`src/rtl/seq_bin2bcd_pkg.sv`:
```
// seq_bin2bcd_pkg
//   Shared definitions for the iterative binary-to-BCD converter:
//   FSM state encoding, BCD digit width, digit count and default input width.
package seq_bin2bcd_pkg;

    typedef enum logic [1:0] {
        ST_IDLE  = 2'd0,
        ST_SHIFT = 2'd1,
        ST_DONE  = 2'd2
    } state_t;

    localparam int BCD_W         = 4;
    localparam int DIGITS        = 3;
    localparam int DEFAULT_WIDTH = 8;

endpackage : seq_bin2bcd_pkg

```
`src/rtl/seq_bin2bcd_if.sv`:
```
// seq_bin2bcd_if
//   Request/result bundle between a requester (master) and the converter
//   (slave).
//
//   Handshake: the master raises start with bin valid. The request is taken
//   on a rising clock edge where the converter is idle (busy=0 and not in
//   its result cycle). Requests made while busy are dropped, not queued.
//   done pulses for exactly one cycle when ONES/TENS/HUNDREDS carry a new
//   result; the digits then hold until the next done. busy and done are
//   never high together.
//
//   Signals:
//     start     master->slave  conversion request
//     bin       master->slave  binary value, sampled with an accepted start
//     busy      slave->master  conversion in progress
//     done      slave->master  one-cycle result-valid pulse
//     ONES      slave->master  BCD units digit
//     TENS      slave->master  BCD tens digit
//     HUNDREDS  slave->master  BCD hundreds digit
//     state_dbg slave->master  current FSM state, for observation only
interface seq_bin2bcd_if
    import seq_bin2bcd_pkg::*;
#(
    parameter int WIDTH = DEFAULT_WIDTH
);
    logic             start;
    logic [WIDTH-1:0] bin;
    logic             busy;
    logic             done;
    logic [BCD_W-1:0] ONES;
    logic [BCD_W-1:0] TENS;
    logic [BCD_W-1:0] HUNDREDS;
    state_t           state_dbg;

    modport master (
        output start, bin,
        input  busy, done, ONES, TENS, HUNDREDS, state_dbg
    );

    modport slave (
        input  start, bin,
        output busy, done, ONES, TENS, HUNDREDS, state_dbg
    );
endinterface : seq_bin2bcd_if

```
`src/rtl/seq_bin2bcd_dabble_digit.sv`:
```
// dabble_digit
//   Double-dabble correction for one BCD digit: adds 3 when the digit is 5
//   or more, so the following left shift carries into the next digit.
//   Ports:
//     din   4-bit scratch digit (0..9 in normal operation)
//     dout  corrected digit
//   Codes 10..15 cannot occur in a running conversion; they map to 0 so the
//   output stays a legal BCD code no matter what.
module dabble_digit
    import seq_bin2bcd_pkg::*;
(
    input  logic [BCD_W-1:0] din,
    output logic [BCD_W-1:0] dout
);

    always_comb begin
        dout = din;
        if (din >= 4'd10) begin
            dout = '0;
        end else if (din >= 4'd5) begin
            dout = din + 4'd3;
        end
    end

endmodule : dabble_digit

```
`src/rtl/seq_bin2bcd.sv`:
```
// seq_bin2bcd
//   Iterative (double-dabble) binary-to-BCD converter. Captures a WIDTH-bit
//   value on an accepted start, shifts one bit per clock for WIDTH cycles,
//   then publishes registered ONES/TENS/HUNDREDS together with a one-cycle
//   done pulse. The previous result stays on the outputs until then.
//   Ports:
//     CLOCK_50  system clock, rising edge
//     rst_n     asynchronous active-low reset
//     bus       slave side of seq_bin2bcd_if (start/bin in; busy/done/
//               digits/state_dbg out)
//   Timing: start accepted at edge N -> busy during cycles N+1..N+WIDTH ->
//   digits and done updated at edge N+WIDTH+1. One conversion every
//   WIDTH+2 cycles with start held high.
module seq_bin2bcd
    import seq_bin2bcd_pkg::*;
#(
    parameter int WIDTH = DEFAULT_WIDTH
)(
    input  logic            CLOCK_50,
    input  logic            rst_n,
    seq_bin2bcd_if.slave    bus
);

    localparam int CNT_W = $clog2(WIDTH + 1);
    localparam int DIG_W = DIGITS * BCD_W;
    localparam int CAT_W = DIG_W + WIDTH;

    state_t           state, state_n;
    logic [WIDTH-1:0] sr, sr_n;
    logic [DIG_W-1:0] dig, dig_n, dig_fix;
    logic [CNT_W-1:0] cnt, cnt_n;
    logic [CAT_W-1:0] shifted;

    logic [BCD_W-1:0] ones_r, tens_r, hund_r;
    logic             done_r;

    for (genvar g = 0; g < DIGITS; g++) begin : g_dabble
        dabble_digit u_dabble (
            .din  (dig[g*BCD_W +: BCD_W]),
            .dout (dig_fix[g*BCD_W +: BCD_W])
        );
    end

    // Correction happens before the shift; the shift register MSB moves
    // into units bit 0 as part of the same concatenated shift.
    assign shifted = {dig_fix, sr} << 1;

    always_ff @(posedge CLOCK_50 or negedge rst_n) begin
        if (!rst_n) begin
            state  <= ST_IDLE;
            sr     <= '0;
            dig    <= '0;
            cnt    <= '0;
            ones_r <= '0;
            tens_r <= '0;
            hund_r <= '0;
            done_r <= 1'b0;
        end else begin
            state  <= state_n;
            sr     <= sr_n;
            dig    <= dig_n;
            cnt    <= cnt_n;
            // The result cycle registers digits and done together, so both
            // appear on the same edge and done lands in the following IDLE.
            done_r <= (state == ST_DONE);
            if (state == ST_DONE) begin
                ones_r <= dig[0*BCD_W +: BCD_W];
                tens_r <= dig[1*BCD_W +: BCD_W];
                hund_r <= dig[2*BCD_W +: BCD_W];
            end
        end
    end

    always_comb begin
        state_n = state;
        sr_n    = sr;
        dig_n   = dig;
        cnt_n   = cnt;
        case (state)
            ST_IDLE: begin
                if (bus.start) begin
                    sr_n    = bus.bin;
                    dig_n   = '0;
                    cnt_n   = CNT_W'(WIDTH);
                    state_n = ST_SHIFT;
                end
            end
            ST_SHIFT: begin
                dig_n = shifted[CAT_W-1:WIDTH];
                sr_n  = shifted[WIDTH-1:0];
                cnt_n = cnt - CNT_W'(1);
                if (cnt == CNT_W'(1)) begin
                    state_n = ST_DONE;
                end
            end
            ST_DONE: begin
                state_n = ST_IDLE;
            end
            default: begin
                state_n = ST_IDLE;
            end
        endcase
    end

    assign bus.busy      = (state == ST_SHIFT);
    assign bus.done      = done_r;
    assign bus.ONES      = ones_r;
    assign bus.TENS      = tens_r;
    assign bus.HUNDREDS  = hund_r;
    assign bus.state_dbg = state;

endmodule : seq_bin2bcd

```
`src/flat_wrapper.sv`:
```
// flat-port wrapper written by rule: the top's interface ports become plain ports
module seq_bin2bcd_flat import seq_bin2bcd_pkg::*;
#(
    parameter int WIDTH = DEFAULT_WIDTH
)
  (CLOCK_50, rst_n, bus_start, bus_bin, bus_busy, bus_done, bus_ONES, bus_TENS, bus_HUNDREDS, bus_state_dbg);
  seq_bin2bcd_if #(.WIDTH(WIDTH)) bus_i ();
  input  logic CLOCK_50;
  input  logic rst_n;
  input wire logic [$bits(bus_i.start)-1:0] bus_start;
  input wire logic [$bits(bus_i.bin)-1:0] bus_bin;
  output wire logic [$bits(bus_i.busy)-1:0] bus_busy;
  output wire logic [$bits(bus_i.done)-1:0] bus_done;
  output wire logic [$bits(bus_i.ONES)-1:0] bus_ONES;
  output wire logic [$bits(bus_i.TENS)-1:0] bus_TENS;
  output wire logic [$bits(bus_i.HUNDREDS)-1:0] bus_HUNDREDS;
  output wire logic [$bits(bus_i.state_dbg)-1:0] bus_state_dbg;
  assign bus_i.start = bus_start;
  assign bus_i.bin = bus_bin;
  assign bus_busy = bus_i.busy;
  assign bus_done = bus_i.done;
  assign bus_ONES = bus_i.ONES;
  assign bus_TENS = bus_i.TENS;
  assign bus_HUNDREDS = bus_i.HUNDREDS;
  assign bus_state_dbg = bus_i.state_dbg;
  seq_bin2bcd #(.WIDTH(WIDTH)) u_core (.CLOCK_50(CLOCK_50), .rst_n(rst_n), .bus(bus_i));
endmodule
```
`config.mk`:
```
export PLATFORM = asap7
export DESIGN_NAME = seq_bin2bcd_flat
export DESIGN_NICKNAME = d
export VERILOG_FILES = /design/src/rtl/seq_bin2bcd_pkg.sv /design/src/rtl/seq_bin2bcd_if.sv /design/src/rtl/seq_bin2bcd_dabble_digit.sv /design/src/rtl/seq_bin2bcd.sv /design/src/flat_wrapper.sv
export SDC_FILE = /design/constraint.sdc
export NUM_CORES = 1
export LEC_CHECK = 0
export BUFFER_PORTS_ARGS = -buffer_cell BUFx2_ASAP7_75t_R
export CAP_MARGIN = 25
export CORE_ASPECT_RATIO = 0.75
export CORE_UTILIZATION = 28
export CORNER = TC
export DETAILED_ROUTE_END_ITERATION = 12
export SLEW_MARGIN = 20
export SYNTH_ARGS = -nofsm -noshare
export SYNTH_HDL_FRONTEND = slang
export SYNTH_SLANG_ARGS = --single-unit
```
`constraint.sdc`:
```
# times in ps, capacitances in fF
create_clock -name CLOCK_50 -period 270 [get_ports CLOCK_50]
set_input_delay 54 -clock CLOCK_50 [delete_from_list [all_inputs] [get_ports CLOCK_50]]
set_output_delay 54 -clock CLOCK_50 [all_outputs]
set_load 1 [all_outputs]
```
# After elaboration in Yosys (flattened, before gate mapping)
# Cells that the tools add are included.
dict set report word_totals {
  regBits 39
  wordCells 42
  mem_bits_rw 0
  latch_bits 0
  rom_bits 0
  n_memories 0
  input_bits 11
  output_inout_bits 16
}
dict set report op_classes {
  div_mod_pow 0
  n_mux 15
  magnitude_cmp 6
  shift 0
  n_bitwise 0
  reduce_logical 4
  n_eq_ne 5
  multipliers 0
  add_sub_neg 4
}
# cell n
set ops {}
lappend ops {{one-hot mux 12 bit (2 select lines)} 1}
lappend ops {{two-way mux 4 bit} 5}
lappend ops {{one-hot mux 8 bit (2 select lines)} 1}
lappend ops {{greater-or-equal comparator 4 x 3 -> 1 bit (second input constant)} 3}
lappend ops {{greater-or-equal comparator 4 bit (second input constant)} 3}
lappend ops {{two-way mux 12 bit} 1}
lappend ops {{adder 4 x 2 -> 4 bit (second input constant)} 2}
lappend ops {{two-way mux 8 bit} 1}
lappend ops {{one-hot mux 4 bit (2 select lines)} 1}
lappend ops {{two-way mux 3 bit} 2}
lappend ops {{equality test 4 x 1 -> 1 bit (second input constant)} 1}
lappend ops {{two-way mux 2 bit} 2}
lappend ops {{one-hot mux 2 bit (2 select lines)} 1}
lappend ops {{AND reduction 2 bit} 2}
lappend ops {{subtractor 4 x 1 -> 4 bit (second input constant)} 1}
lappend ops {{adder 3 x 2 -> 3 bit (second input constant)} 1}
lappend ops {{equality test 2 x 1 -> 1 bit (second input constant)} 1}
lappend ops {{equality test 2 bit (second input constant)} 1}
lappend ops {{logical NOT 2 bit} 1}
lappend ops {{!= test 2 x 1 -> 1 bit (second input constant)} 1}
lappend ops {{!= test 2 bit (second input constant)} 1}
lappend ops {{nonzero test 2 bit} 1}

# Longest topological paths before layout
# Gate-level depths: netlist of run 1.
dict set report logic_depth {
  depth_word 4
  ltp_mapped 7
  mapped_depth_nobuf 5
}

# Cells and area by module
# From an unflattened synthesis of run 1, not the netlist that was laid out.
dict set report unflattened {
  cells_unflattened 215
  hier_area_um2 30.370
}
# module area_per_inst_um2 cells_each seq_area_each_um2 instances
set by_module_without_submodules {}
lappend by_module_without_submodules {seq_bin2bcd 26.259 167 14.784 1}
lappend by_module_without_submodules {dabble_digit 1.371 16 0.000 3}

# Least setup slack after synthesis of run 1
# No wires, ideal clock.
dict set report synth_path {
  path_type {register to register}
  startpoint {register u_core.state[0] (netlist: u_core.bus.state_dbg[0])}
  endpoint {register u_core.dig[9]}
  setup_slack_ps 55.8
  n_path_buf 3
  synth_period_minus_slack_ps 214.2
  t_arrival_ps 195.5
  setup_ps 18.8
  stages_incl_launch_ff 8
  t_required_ps 251.2
  cell_sequence {DFFASRHQNx1 -> BUFx6f -> INVx4 -> BUFx6f -> OAI21x1 -> BUFx2 -> AND2x2 -> OR3x1}
}
dict set report synth_between {
  elab_chain_cells 3
  elab_cells_between_ends 6
  cone_classes {2 x eq/ne; 1 x mux; 3 x reduce/logical}
}
# element line_no
set synth_lines {}
lappend synth_lines {{from (decl)} seq_bin2bcd.sv:28} ;# state_t state, state_n;
lappend synth_lines {{from (signal assigned)} seq_bin2bcd.sv:59} ;# state <= state_n;
lappend synth_lines {{equality test 2 x 1 -> 1 bit or logical NOT 2 bit (tied branches)} seq_bin2bcd.sv:79} ;# case (state)
lappend synth_lines {{nonzero test 2 bit (no source line) or != test 2 bit (tied branches)} -}
lappend synth_lines {{AND reduction 2 bit (no source line)} -}
lappend synth_lines {{to (signal assigned)} seq_bin2bcd.sv:61} ;# dig <= dig_n;
lappend synth_lines {{to (decl)} seq_bin2bcd.sv:30} ;# logic [DIG_W-1:0] dig, dig_n, dig_fix;
# Several ways; a longest one is shown, not always the timed one.
# A chain may end at the register's enable or synchronous reset.

# Worst setup path after layout of run 1
dict set report layout_path {
  startpoint {register u_core.state[0] (netlist: u_core.bus.state_dbg[0])}
  endpoint {output bus_state_dbg[0]}
}
# element line_no
set layout_rtl {}
lappend layout_rtl {{to (decl)} flat_wrapper.sv:17} ;# output wire logic [$bits(bus_i.state_dbg)-1:0] bus_state_dbg;
# No word-level cell between the ends.

==> results.sh, run 1 <==
export IMPL_status="finished clean"
export IMPL_wl_per_cell_um=1.663
export IMPL_finalCriticalPeriod_ps=262.8
export IMPL_synth_area_top_cells="DFFASRHQNx1 51%, OA21x2 6.3%, OR3x1 6.3%"
export IMPL_synth_seq_cells=39
export IMPL_cts_made_buffers=5
export IMPL_synth_comb_area_leader="compound AO/OA/AOI/OAI gates"
export IMPL_vias=2145
export IMPL_place_congestion=0.5250
export IMPL_drv_slew=0
export IMPL_p_switching_mw=0.3172
export IMPL_mostFrequentLayoutCells="39 x DFFASRHQNx1, 39 x TIEHIx1, 35 x INVx1"
export IMPL_port_buffers=26
export IMPL_crit_path_start_kind="flip-flop"
export IMPL_die_x_um=13.79
export IMPL_cp_required_ps=216
export IMPL_synth_compound_area_share_pct=22.34
export IMPL_path_max_fanout=15
export IMPL_track_usage_pct=4.602
export IMPL_grt_max_degree=40
export IMPL_h_tree_depth=2
export IMPL_path_clk_slew_ps=24
export IMPL_max_freq_mhz=3805
export IMPL_finalPower_mw=0.8393
export IMPL_synthDominantCellAreaShare_pct=50.67
export IMPL_setup_violations_final=0
export IMPL_num_rows=32
export IMPL_overflow=0
export IMPL_start_util_pct=28.82
export IMPL_cp_cell_sequence="INVx4, BUFx4f, BUFx2"
export IMPL_period_share_pct=97.33
export IMPL_vdd_drop_max_mv=4.029
export IMPL_ff2ff_setup_slack_ps=17
export IMPL_maxCapViolCount=0
export IMPL_drive_above_1_share_pct=31.75
export IMPL_synth_area_sq_um=29.18
export IMPL_synth_xor_area_share_pct=0
export IMPL_nNetsFinal=284
export IMPL_die_h_um=10.84
export IMPL_slowest_stage="DFFASRHQNx1"
export IMPL_swShare_pct=37.79
export IMPL_cp_end_kind="output port"
export IMPL_drt_wl_total_um=562
export IMPL_grt_pass1_wl_um=906
export IMPL_antenna_left=0
export IMPL_finalSetupTns_ps=0
export IMPL_yosys_warnings=1
export IMPL_antennaDiodeCount=0
export IMPL_clk_path_buf_depth=2
export IMPL_p_leak_nw=23.48
export IMPL_io_pins=27
export IMPL_synth_cell_types=26
export IMPL_dpl_worst_slack_ps=23.13
export IMPL_yosys_area_share_simple_pct=17.19
export IMPL_rsz0062_at_grt="no"
export IMPL_hold_buffers=0
export IMPL_synth_area_leader_cell="DFFASRHQNx1"
export IMPL_crit_family="buffers and inverters"
export IMPL_critPathBufInv=3
export IMPL_dr_pass1_iters=3
export IMPL_setup_ws_ps=7.214
export IMPL_clkSinkCount=39
export IMPL_clock_root_buffer="BUFx4"
export IMPL_p_clk_share_pct=13.5
export IMPL_timing_rr_start="u_core.bus.state_dbg[0]"
export IMPL_rr_worst_depth=5
export IMPL_cts_tree="done"
export IMPL_p_seq_share_pct=38.1
export IMPL_synthCells=204
export IMPL_hp_class="in -> async"
export IMPL_final_hold_viol_count=0
export IMPL_worst_slew_pin_slew_ps=185.4
export IMPL_r2r_end="u_core.sr[0]"
export IMPL_syn2layout_area_growth_pct=20.79
export IMPL_p_int_mw=0.5221
export IMPL_cp_slowest_stage_delay_ps=74
export IMPL_drtIter0Drc=33
export IMPL_synth_fa_ha_area_share_pct=0
export IMPL_grt_pass1_vias=1950
export IMPL_critPathKind="reg -> out"
export IMPL_ys_seq_area_share_pct=50.67
export IMPL_place_detailed_hpwl_um=387.4
export IMPL_drc=0
export IMPL_combPwrFrac_pct=48.4
export IMPL_arrival_ps=209
export IMPL_fin_skew_ps=3.910
export IMPL_die_area_sq_um=149.4
export IMPL_vias_per_cell=6.346
export IMPL_slew_headroom_pct=42.06
export IMPL_syn_area_per_cell_sq_um=0.1430
export IMPL_clk_latency_ps=57
export IMPL_fillers=495
export IMPL_finalCoreUtilization_pct=34.81
export IMPL_core_area_sq_um=101.2
export IMPL_powerDensity_mw_per_mm2=23820
[layer usage]
metal | wire (um) | up-vias | global-route usage [%]
M5 | 22 | 0 | 2.096
M4 | 45 | 28 | 1.153
M7 | 0 | - | 0
M2 | 226 | 1203 | 10.32
M3 | 268 | 117 | 8.984
M6 | 0 | 0 | 0
M1 | - | 797 | -
[Yosys cell counts]
library cell  instances
OAI22x1               2
AOI21x1               7
NAND2x1               4
DFFASRHQNx1          39
AO22x1                1
AO21x1               11
INVx2                 1
AND2x2                8
OA21x2               18
OA211x2              14
INVx1                35
INVx4                 1
OR3x1                21
AND4x1                8
BUFx3                 3
TIEHIx1               1
BUFx2                 5
BUFx6f                3
AND3x1               11
NOR2x1                1
AOI22x1               1
INVx3                 1
AO32x1                4
NAND2x2               1
AND5x1                1
OAI21x1               2
[sequential cells by signal, indices dropped and copies added (netlist names)]
register	cells
u_core.dig	12
u_core.sr	8
u_core.bus.HUNDREDS	4
u_core.bus.ONES	4
u_core.bus.TENS	4
u_core.cnt	4
u_core.bus.state_dbg	2
u_core.bus.done	1
[cell type report]
type | instances | area (sq um) | share of cell area, %
well taps | 64 | 1.866 | 5.296
multi-input cells | 115 | 11.53 | 32.73
repair inverters | 1 | 0.05832 | 0.1655
clock buffers | 6 | 0.7144 | 2.027
clock inverters | 2 | 0.1750 | 0.4965
inverters | 38 | 1.779 | 5.048
tie cells | 39 | 1.706 | 4.841
repair buffers | 34 | 2.624 | 7.447
flip-flops and latches | 39 | 14.78 | 41.95
[cell families after synthesis]
family,count (synthesis)
compound gates,60
buf+inv,49
flops,39
other cells,1
simple gates,55
[metrics by stage]
stage,std cells,instance area [sq um],hold slack (ps)
global route,338,35.24,26.51
finish,338,35.24,19.41
CTS,335,34.98,28.20
floorplan,242,30.84,32.84
detailed placement,325,33.88,57.63
global placement,325,33.88,56.79
[power groups by stage]
| stage | clock network (mW) | registers (mW) | logic (mW) |
|---|---|---|---|
| after floorplan | 0 | 0.316 | 0.341 |
| after global placement | 0 | 0.327 | 0.389 |
| after detailed placement | 0 | 0.327 | 0.391 |
| after CTS | 0.117 | 0.320 | 0.400 |
| after global routing | 0.122 | 0.325 | 0.427 |
| final | 0.113 | 0.320 | 0.406 |
[worst max-delay path by stage]
stage / end / cells after the start / slack (ps) / start
2_1_floorplan: u_core.dig[9] / 7 / 56 / u_core.bus.state_dbg[0]
3_3_place_gp: u_core.dig[1] / 4 / 26 / u_core.bus.state_dbg[1]
3_5_place_dp: u_core.dig[5] / 4 / 23 / u_core.bus.state_dbg[1]
4_1_cts: bus_state_dbg[0] / 3 / 0.1 / u_core.bus.state_dbg[0]
5_1_grt: bus_state_dbg[0] / 3 / 0.4 / u_core.bus.state_dbg[0]
6_report: bus_state_dbg[0] / 3 / 7 / u_core.bus.state_dbg[0]
[timing repair]
item / in CTS / in global routing
cloned: 0 / 1
setup buffers: 2 / 2
resized for setup: 2 / 1
pin swaps: 1 / 0
setup endpoints to repair: 2 / 3
(Power assumes the default switching activity.)
==> run 2: changes to the inputs <==
--- a/config.mk
+++ b/config.mk
@@ -11,6 +11,8 @@
 export CORE_UTILIZATION = 28
 export CORNER = TC
 export DETAILED_ROUTE_END_ITERATION = 12
+export PLACE_DENSITY = 0.54
+export REMOVE_ABC_BUFFERS = 1
 export SLEW_MARGIN = 20
 export SYNTH_ARGS = -nofsm -noshare
 export SYNTH_HDL_FRONTEND = slang
==> run 2 against run 1 <==
  * Register-to-register slack better by 8 ps
  * Maximum frequency up 0.22%
  * Hold slack gained 7.5 ps
  * Utilization decreased by 0.10 points
  * Global-route usage grew 0.19 points
  * Via count decreased by 0.19%
  * Final cell count is 0.30% lower
  * Critical endpoint unchanged
  * Highest routed layer unchanged
==> results.sh, run 2 (same netlist as run 1, synthesis figures left out) <==
export IMPL_cts_tree="done"
export IMPL_die_area_sq_um=149.4
export IMPL_cts_made_buffers=5
export IMPL_finalPower_mw=0.8368
export IMPL_clk_latency_ps=57
export IMPL_die_x_um=13.79
export IMPL_drt_wl_total_um=583
export IMPL_finalCoreUtilization_pct=34.71
export IMPL_finalCriticalPeriod_ps=262.2
export IMPL_ff2ff_setup_slack_ps=26
export IMPL_status="finished clean"
export IMPL_crit_path_start_kind="flip-flop"
export IMPL_place_detailed_hpwl_um=385.1
export IMPL_setup_ws_ps=7.797
export IMPL_core_area_sq_um=101.2
export IMPL_grt_pass1_wl_um=919
export IMPL_grt_max_degree=40
export IMPL_overflow=0
export IMPL_dr_pass1_iters=4
export IMPL_placedCellCount=326
export IMPL_grt_pass1_vias=1893
export IMPL_cp_required_ps=216
export IMPL_mostFrequentLayoutCells="39 x DFFASRHQNx1, 39 x TIEHIx1, 35 x INVx1"
export IMPL_largest_register_ffs=12
export IMPL_powerDensity_mw_per_mm2=23820
export IMPL_dpl_worst_slack_ps=24.85
export IMPL_top_register="u_core.dig"
export IMPL_cp_cell_sequence="INVx4, BUFx4f, BUFx2"
export IMPL_finalSetupTns_ps=0
export IMPL_drive_above_1_share_pct=31.50
export IMPL_period_share_pct=97.11
export IMPL_track_usage_pct=4.793
export IMPL_clk_path_buf_depth=2
export IMPL_max_freq_mhz=3814
export IMPL_syn2layout_area_growth_pct=20.44
export IMPL_slew_headroom_pct=45.67
export IMPL_critPathKind="reg -> out"
export IMPL_clock_root_buffer="BUFx4"
export IMPL_final_hold_viol_count=0
export IMPL_wl_per_cell_um=1.730
export IMPL_path_clk_slew_ps=25
export IMPL_vias_per_cell=6.353
export IMPL_start_util_pct=28.82
export IMPL_antenna_left=0
export IMPL_drtIter0Drc=45
export IMPL_arrival_ps=208
export IMPL_stdcell_count=337
export IMPL_hp_class="in -> async"
export IMPL_place_congestion=0.5559
export IMPL_maxCapViolCount=0
export IMPL_vdd_drop_max_mv=4.067
export IMPL_fin_skew_ps=3.790
export IMPL_io_pins=27
export IMPL_port_buffers=26
export IMPL_drv_slew=0
export IMPL_hold_buffers=0
export IMPL_slowest_stage="DFFASRHQNx1"
export IMPL_reg_top3="u_core.dig x12, u_core.sr x8"
export IMPL_path_max_fanout=18
export IMPL_nNetsFinal=283
export IMPL_p_leak_nw=23.26
export IMPL_drc=0
export IMPL_cp_slowest_stage_delay_ps=74
export IMPL_cp_end_kind="output port"
export IMPL_die_h_um=10.84
export IMPL_antennaDiodeCount=0
export IMPL_setup_violations_final=0
export IMPL_clkSinkCount=39
export IMPL_num_rows=32
export IMPL_rsz0062_at_grt="no"
export IMPL_vias=2141
export IMPL_worst_slew_pin_slew_ps=173.8
export IMPL_h_tree_depth=2
## run 2: cell types whose count changed in the layout (fill, tap and decap cells not counted)
cell,delta
BUFx3,-1
BUFx2,+1
INVx3,-1
INVx4,+1
INVx5,-1
## run 2: what timing repair did
action / in CTS / in global routing
gates resized for setup: 3 / 0
setup endpoints to repair: 2 / 0
setup buffers: 2 / 0
hold endpoints to repair: 0 / 0
## run 2: path summary, 6_finish.rpt
check,startpoint,depth (start not counted),to
worst min-delay path,rst_n,1,u_core.dig[2]
worst max-delay path,u_core.bus.state_dbg[0],3,bus_state_dbg[0]
min in group CLOCK_50,bus_bin[0],3,u_core.sr[0]
worst max register to register,u_core.bus.state_dbg[1],5,u_core.sr[7]
max in group asynchronous,rst_n,1,u_core.bus.TENS[2]
worst min register to register,u_core.sr[5],1,u_core.sr[5]
## run 2: critical path: cells and delay by family (launching register included)
kind | cells | cell delay [ps]
flops | 1 | 74
buf+inv | 3 | 76
## run 2: layer usage
layer  vias to the layer above  track usage (%)  wire length, um
M7                           -                0                0
M6                           0                0                0
M5                           0           0.9101                7
M4                          12            2.227               62
M3                         126            7.927              248
M2                        1208            12.62              265
M1                         795                -                -
## run 2: where the power goes
part | total, mW | switching (mW) | internal [mW]
Clock | 0.114 | 0.0598 | 0.0544
Sequential | 0.320 | 0.0593 | 0.260
Combinational | 0.403 | 0.195 | 0.208
Total | 0.837 | 0.314 | 0.523
## run 2: metrics by stage
step                hold WS [ps]  cell area [sq um]
finish                     26.94              35.14
detailed placement         57.41              33.97
global placement           57.20              33.97
floorplan                  32.84              29.77
global route               28.32              35.14
CTS                        28.71              35.14
## run 2: layout make-up
class | count | area, sq um
inverter | 38 | 1.779
fill | 541 | 66.11
timing repair inverter | 1 | 0.05832
tap | 64 | 1.866
clock inverter | 1 | 0.08748
multi-input combinational | 115 | 11.53
sequential | 39 | 14.78
clock buffer | 7 | 0.7873
tie | 39 | 1.706
timing repair buffer | 33 | 2.537
==> run 3: changes to the inputs <==
--- a/config.mk
+++ b/config.mk
@@ -11,9 +11,9 @@
 export CORE_UTILIZATION = 28
 export CORNER = TC
 export DETAILED_ROUTE_END_ITERATION = 12
+export MAX_ROUTING_LAYER = M5
 export PLACE_DENSITY = 0.54
 export REMOVE_ABC_BUFFERS = 1
-export SLEW_MARGIN = 20
 export SYNTH_ARGS = -nofsm -noshare
 export SYNTH_HDL_FRONTEND = slang
 export SYNTH_SLANG_ARGS = --single-unit
==> run 3 against run 2 <==
  * Clock power shrank 11%
  * Global-route usage grew 1.5 points
  * Wire length grew 0.69%
  * Utilization shrank 0.12 points
  * First-iteration DRC count shrank 33%
  * Via count shrank 1.4%
  * Sequential share of layout area grew 0.14 points
  * Combinational power is essentially flat
  * Largest power group unchanged
==> results.sh, run 3 (same netlist as run 1, synthesis figures left out) <==
export IMPL_place_detailed_hpwl_um=386.7
export IMPL_slowest_stage="DFFASRHQNx1"
export IMPL_track_usage_pct=6.320
export IMPL_fin_area_sq_um=35.02
export IMPL_cp_required_ps=216
export IMPL_grt_max_degree=40
export IMPL_vias=2110
export IMPL_drt_wl_total_um=587
export IMPL_fillers=527
export IMPL_setup_violations_final=0
export IMPL_max_freq_mhz=3864
export IMPL_die_x_um=13.79
export IMPL_vdd_drop_max_mv=4.462
export IMPL_hold_worst_slack_ps=25.19
export IMPL_place_area_sq_um=33.97
export IMPL_maxCapViolCount=0
export IMPL_reg_top3="u_core.dig x12, u_core.sr x8"
export IMPL_num_rows=32
export IMPL_drtIter0Drc=30
export IMPL_clk_latency_ps=57
export IMPL_fin_skew_ps=4.438
export IMPL_antennaDiodeCount=0
export IMPL_mostFrequentLayoutCells="39 x DFFASRHQNx1, 39 x TIEHIx1, 35 x INVx1"
export IMPL_finalCriticalPeriod_ps=258.8
export IMPL_drc=0
export IMPL_path_clk_slew_ps=26
export IMPL_grt_pass1_wl_um=925
export IMPL_cp_slowest_stage_delay_ps=72
export IMPL_p_leak_nw=23.10
export IMPL_io_pins=27
export IMPL_top_register="u_core.dig"
export IMPL_largest_register_ffs=12
export IMPL_core_area_sq_um=101.2
export IMPL_wl_per_cell_um=1.742
export IMPL_hold_buffers=0
export IMPL_stdcell_count=337
export IMPL_grt_pass1_vias=1894
export IMPL_h_tree_depth=2
export IMPL_clk_path_buf_depth=2
export IMPL_port_buffers=26
export IMPL_rr_worst_depth=5
export IMPL_wl_m4_um=41
export IMPL_path_max_fanout=9
export IMPL_die_h_um=10.84
export IMPL_period_share_pct=95.86
export IMPL_cp_end_kind="output port"
export IMPL_clock_root_buffer="BUFx4"
export IMPL_rsz0062_at_grt="no"
export IMPL_drv_slew=0
export IMPL_slew_headroom_pct=45.45
export IMPL_status="finished clean"
export IMPL_worst_slew_pin_slew_ps=174.6
export IMPL_overflow=0
export IMPL_place_congestion=0.5504
export IMPL_vias_per_cell=6.261
export IMPL_syn2layout_area_growth_pct=20.04
export IMPL_placedCellCount=326
export IMPL_clkSinkCount=39
export IMPL_m3_length_um=250
export IMPL_start_util_pct=28.82
export IMPL_cp_cell_sequence="BUFx3, INVx2, BUFx2"
export IMPL_crit_path_start_kind="flip-flop"
export IMPL_cts_tree="done"
export IMPL_arrival_ps=205
export IMPL_drt_m2_wl_um=288
export IMPL_dr_pass1_iters=3
export IMPL_antenna_left=0
export IMPL_nNetsFinal=283
export IMPL_finalSetupTns_ps=0
export IMPL_die_area_sq_um=149.4
export IMPL_powerDensity_mw_per_mm2=23540
export IMPL_top_layer="M5"
export IMPL_cts_made_buffers=5
export IMPL_critPathKind="reg -> out"
export IMPL_final_hold_viol_count=0
export IMPL_drive_above_1_share_pct=31.50
export IMPL_hp_class="in -> async"
## run 3: cell types whose count changed in the layout (fill, tap and decap cells not counted)
| cell | delta |
|---|---|
| BUFx6f | +1 |
| INVx3 | +2 |
| INVx4 | -1 |
| BUFx4f | -1 |
| BUFx10 | -1 |
## run 3: timing repair
action | CTS | global route
pin swaps | 1 | 0
setup endpoints to repair | 2 | 1
endpoints found under the hold margin | 0 | 0
setup buffers | 2 | 0
cloned | 1 | 0
resized for setup | 3 | 1
## run 3: per-stage QoR
| stage | setup WS [ps] | utilization [%] | power, mW |
|---|---|---|---|
| finish | 11.18 | 34.59 | 0.8245 |
| global route | 3.933 | 34.59 | 0.8583 |
| CTS | 4.889 | 34.56 | 0.8294 |
| detailed placement | 23.73 | 33.55 | 0.7203 |
| global placement | 28.95 | 33.55 | 0.7173 |
| floorplan | -15.12 | - | 0.6312 |
## run 3: power by group
group          switching, mW  internal, mW  total, mW
logic                  0.196         0.209      0.404
clock network         0.0605        0.0403      0.101
registers             0.0589         0.260      0.319
total                  0.315         0.509      0.824
## run 3: cell type report
| type | count | area (sq um) | share of cell area, % |
|---|---|---|---|
| clock buffers | 6 | 0.5832 | 1.665 |
| clock inverters | 2 | 0.1458 | 0.4163 |
| inverters | 38 | 1.779 | 5.079 |
| multi-input cells | 115 | 11.53 | 32.93 |
| flip-flops and latches | 39 | 14.78 | 42.21 |
| well taps | 64 | 1.866 | 5.329 |
| tie cells | 39 | 1.706 | 4.871 |
| repair buffers | 33 | 2.566 | 7.327 |
| repair inverters | 1 | 0.05832 | 0.1665 |
## run 3: worst max-delay path, delay by kind of cell, from the launching register on
family                 cells  cell delay [ps]
buffers and inverters      3               76
flip-flops                 1               72
## run 3: worst paths after layout
kind,from,to,slack (ps)
worst max-delay path,u_core.bus.state_dbg[1],bus_state_dbg[1],11
worst min-delay path,rst_n,u_core.bus.ONES[1],25
worst max register to register,u_core.bus.state_dbg[1],u_core.sr[1],24
worst min register to register,u_core.sr[5],u_core.sr[5],56
max in group asynchronous,rst_n,u_core.cnt[0],208
min in group CLOCK_50,bus_bin[0],u_core.sr[0],31
## run 3: per-layer routing
| layer | up-vias | global-route usage [%] |
|---|---|---|
| M1 | 795 | - |
| M2 | 1206 | 13.07 |
| M3 | 97 | 8.110 |
| M4 | 12 | 1.729 |
| M5 | 0 | 1.048 |
| M6 | 0 | - |
| M7 | - | - |
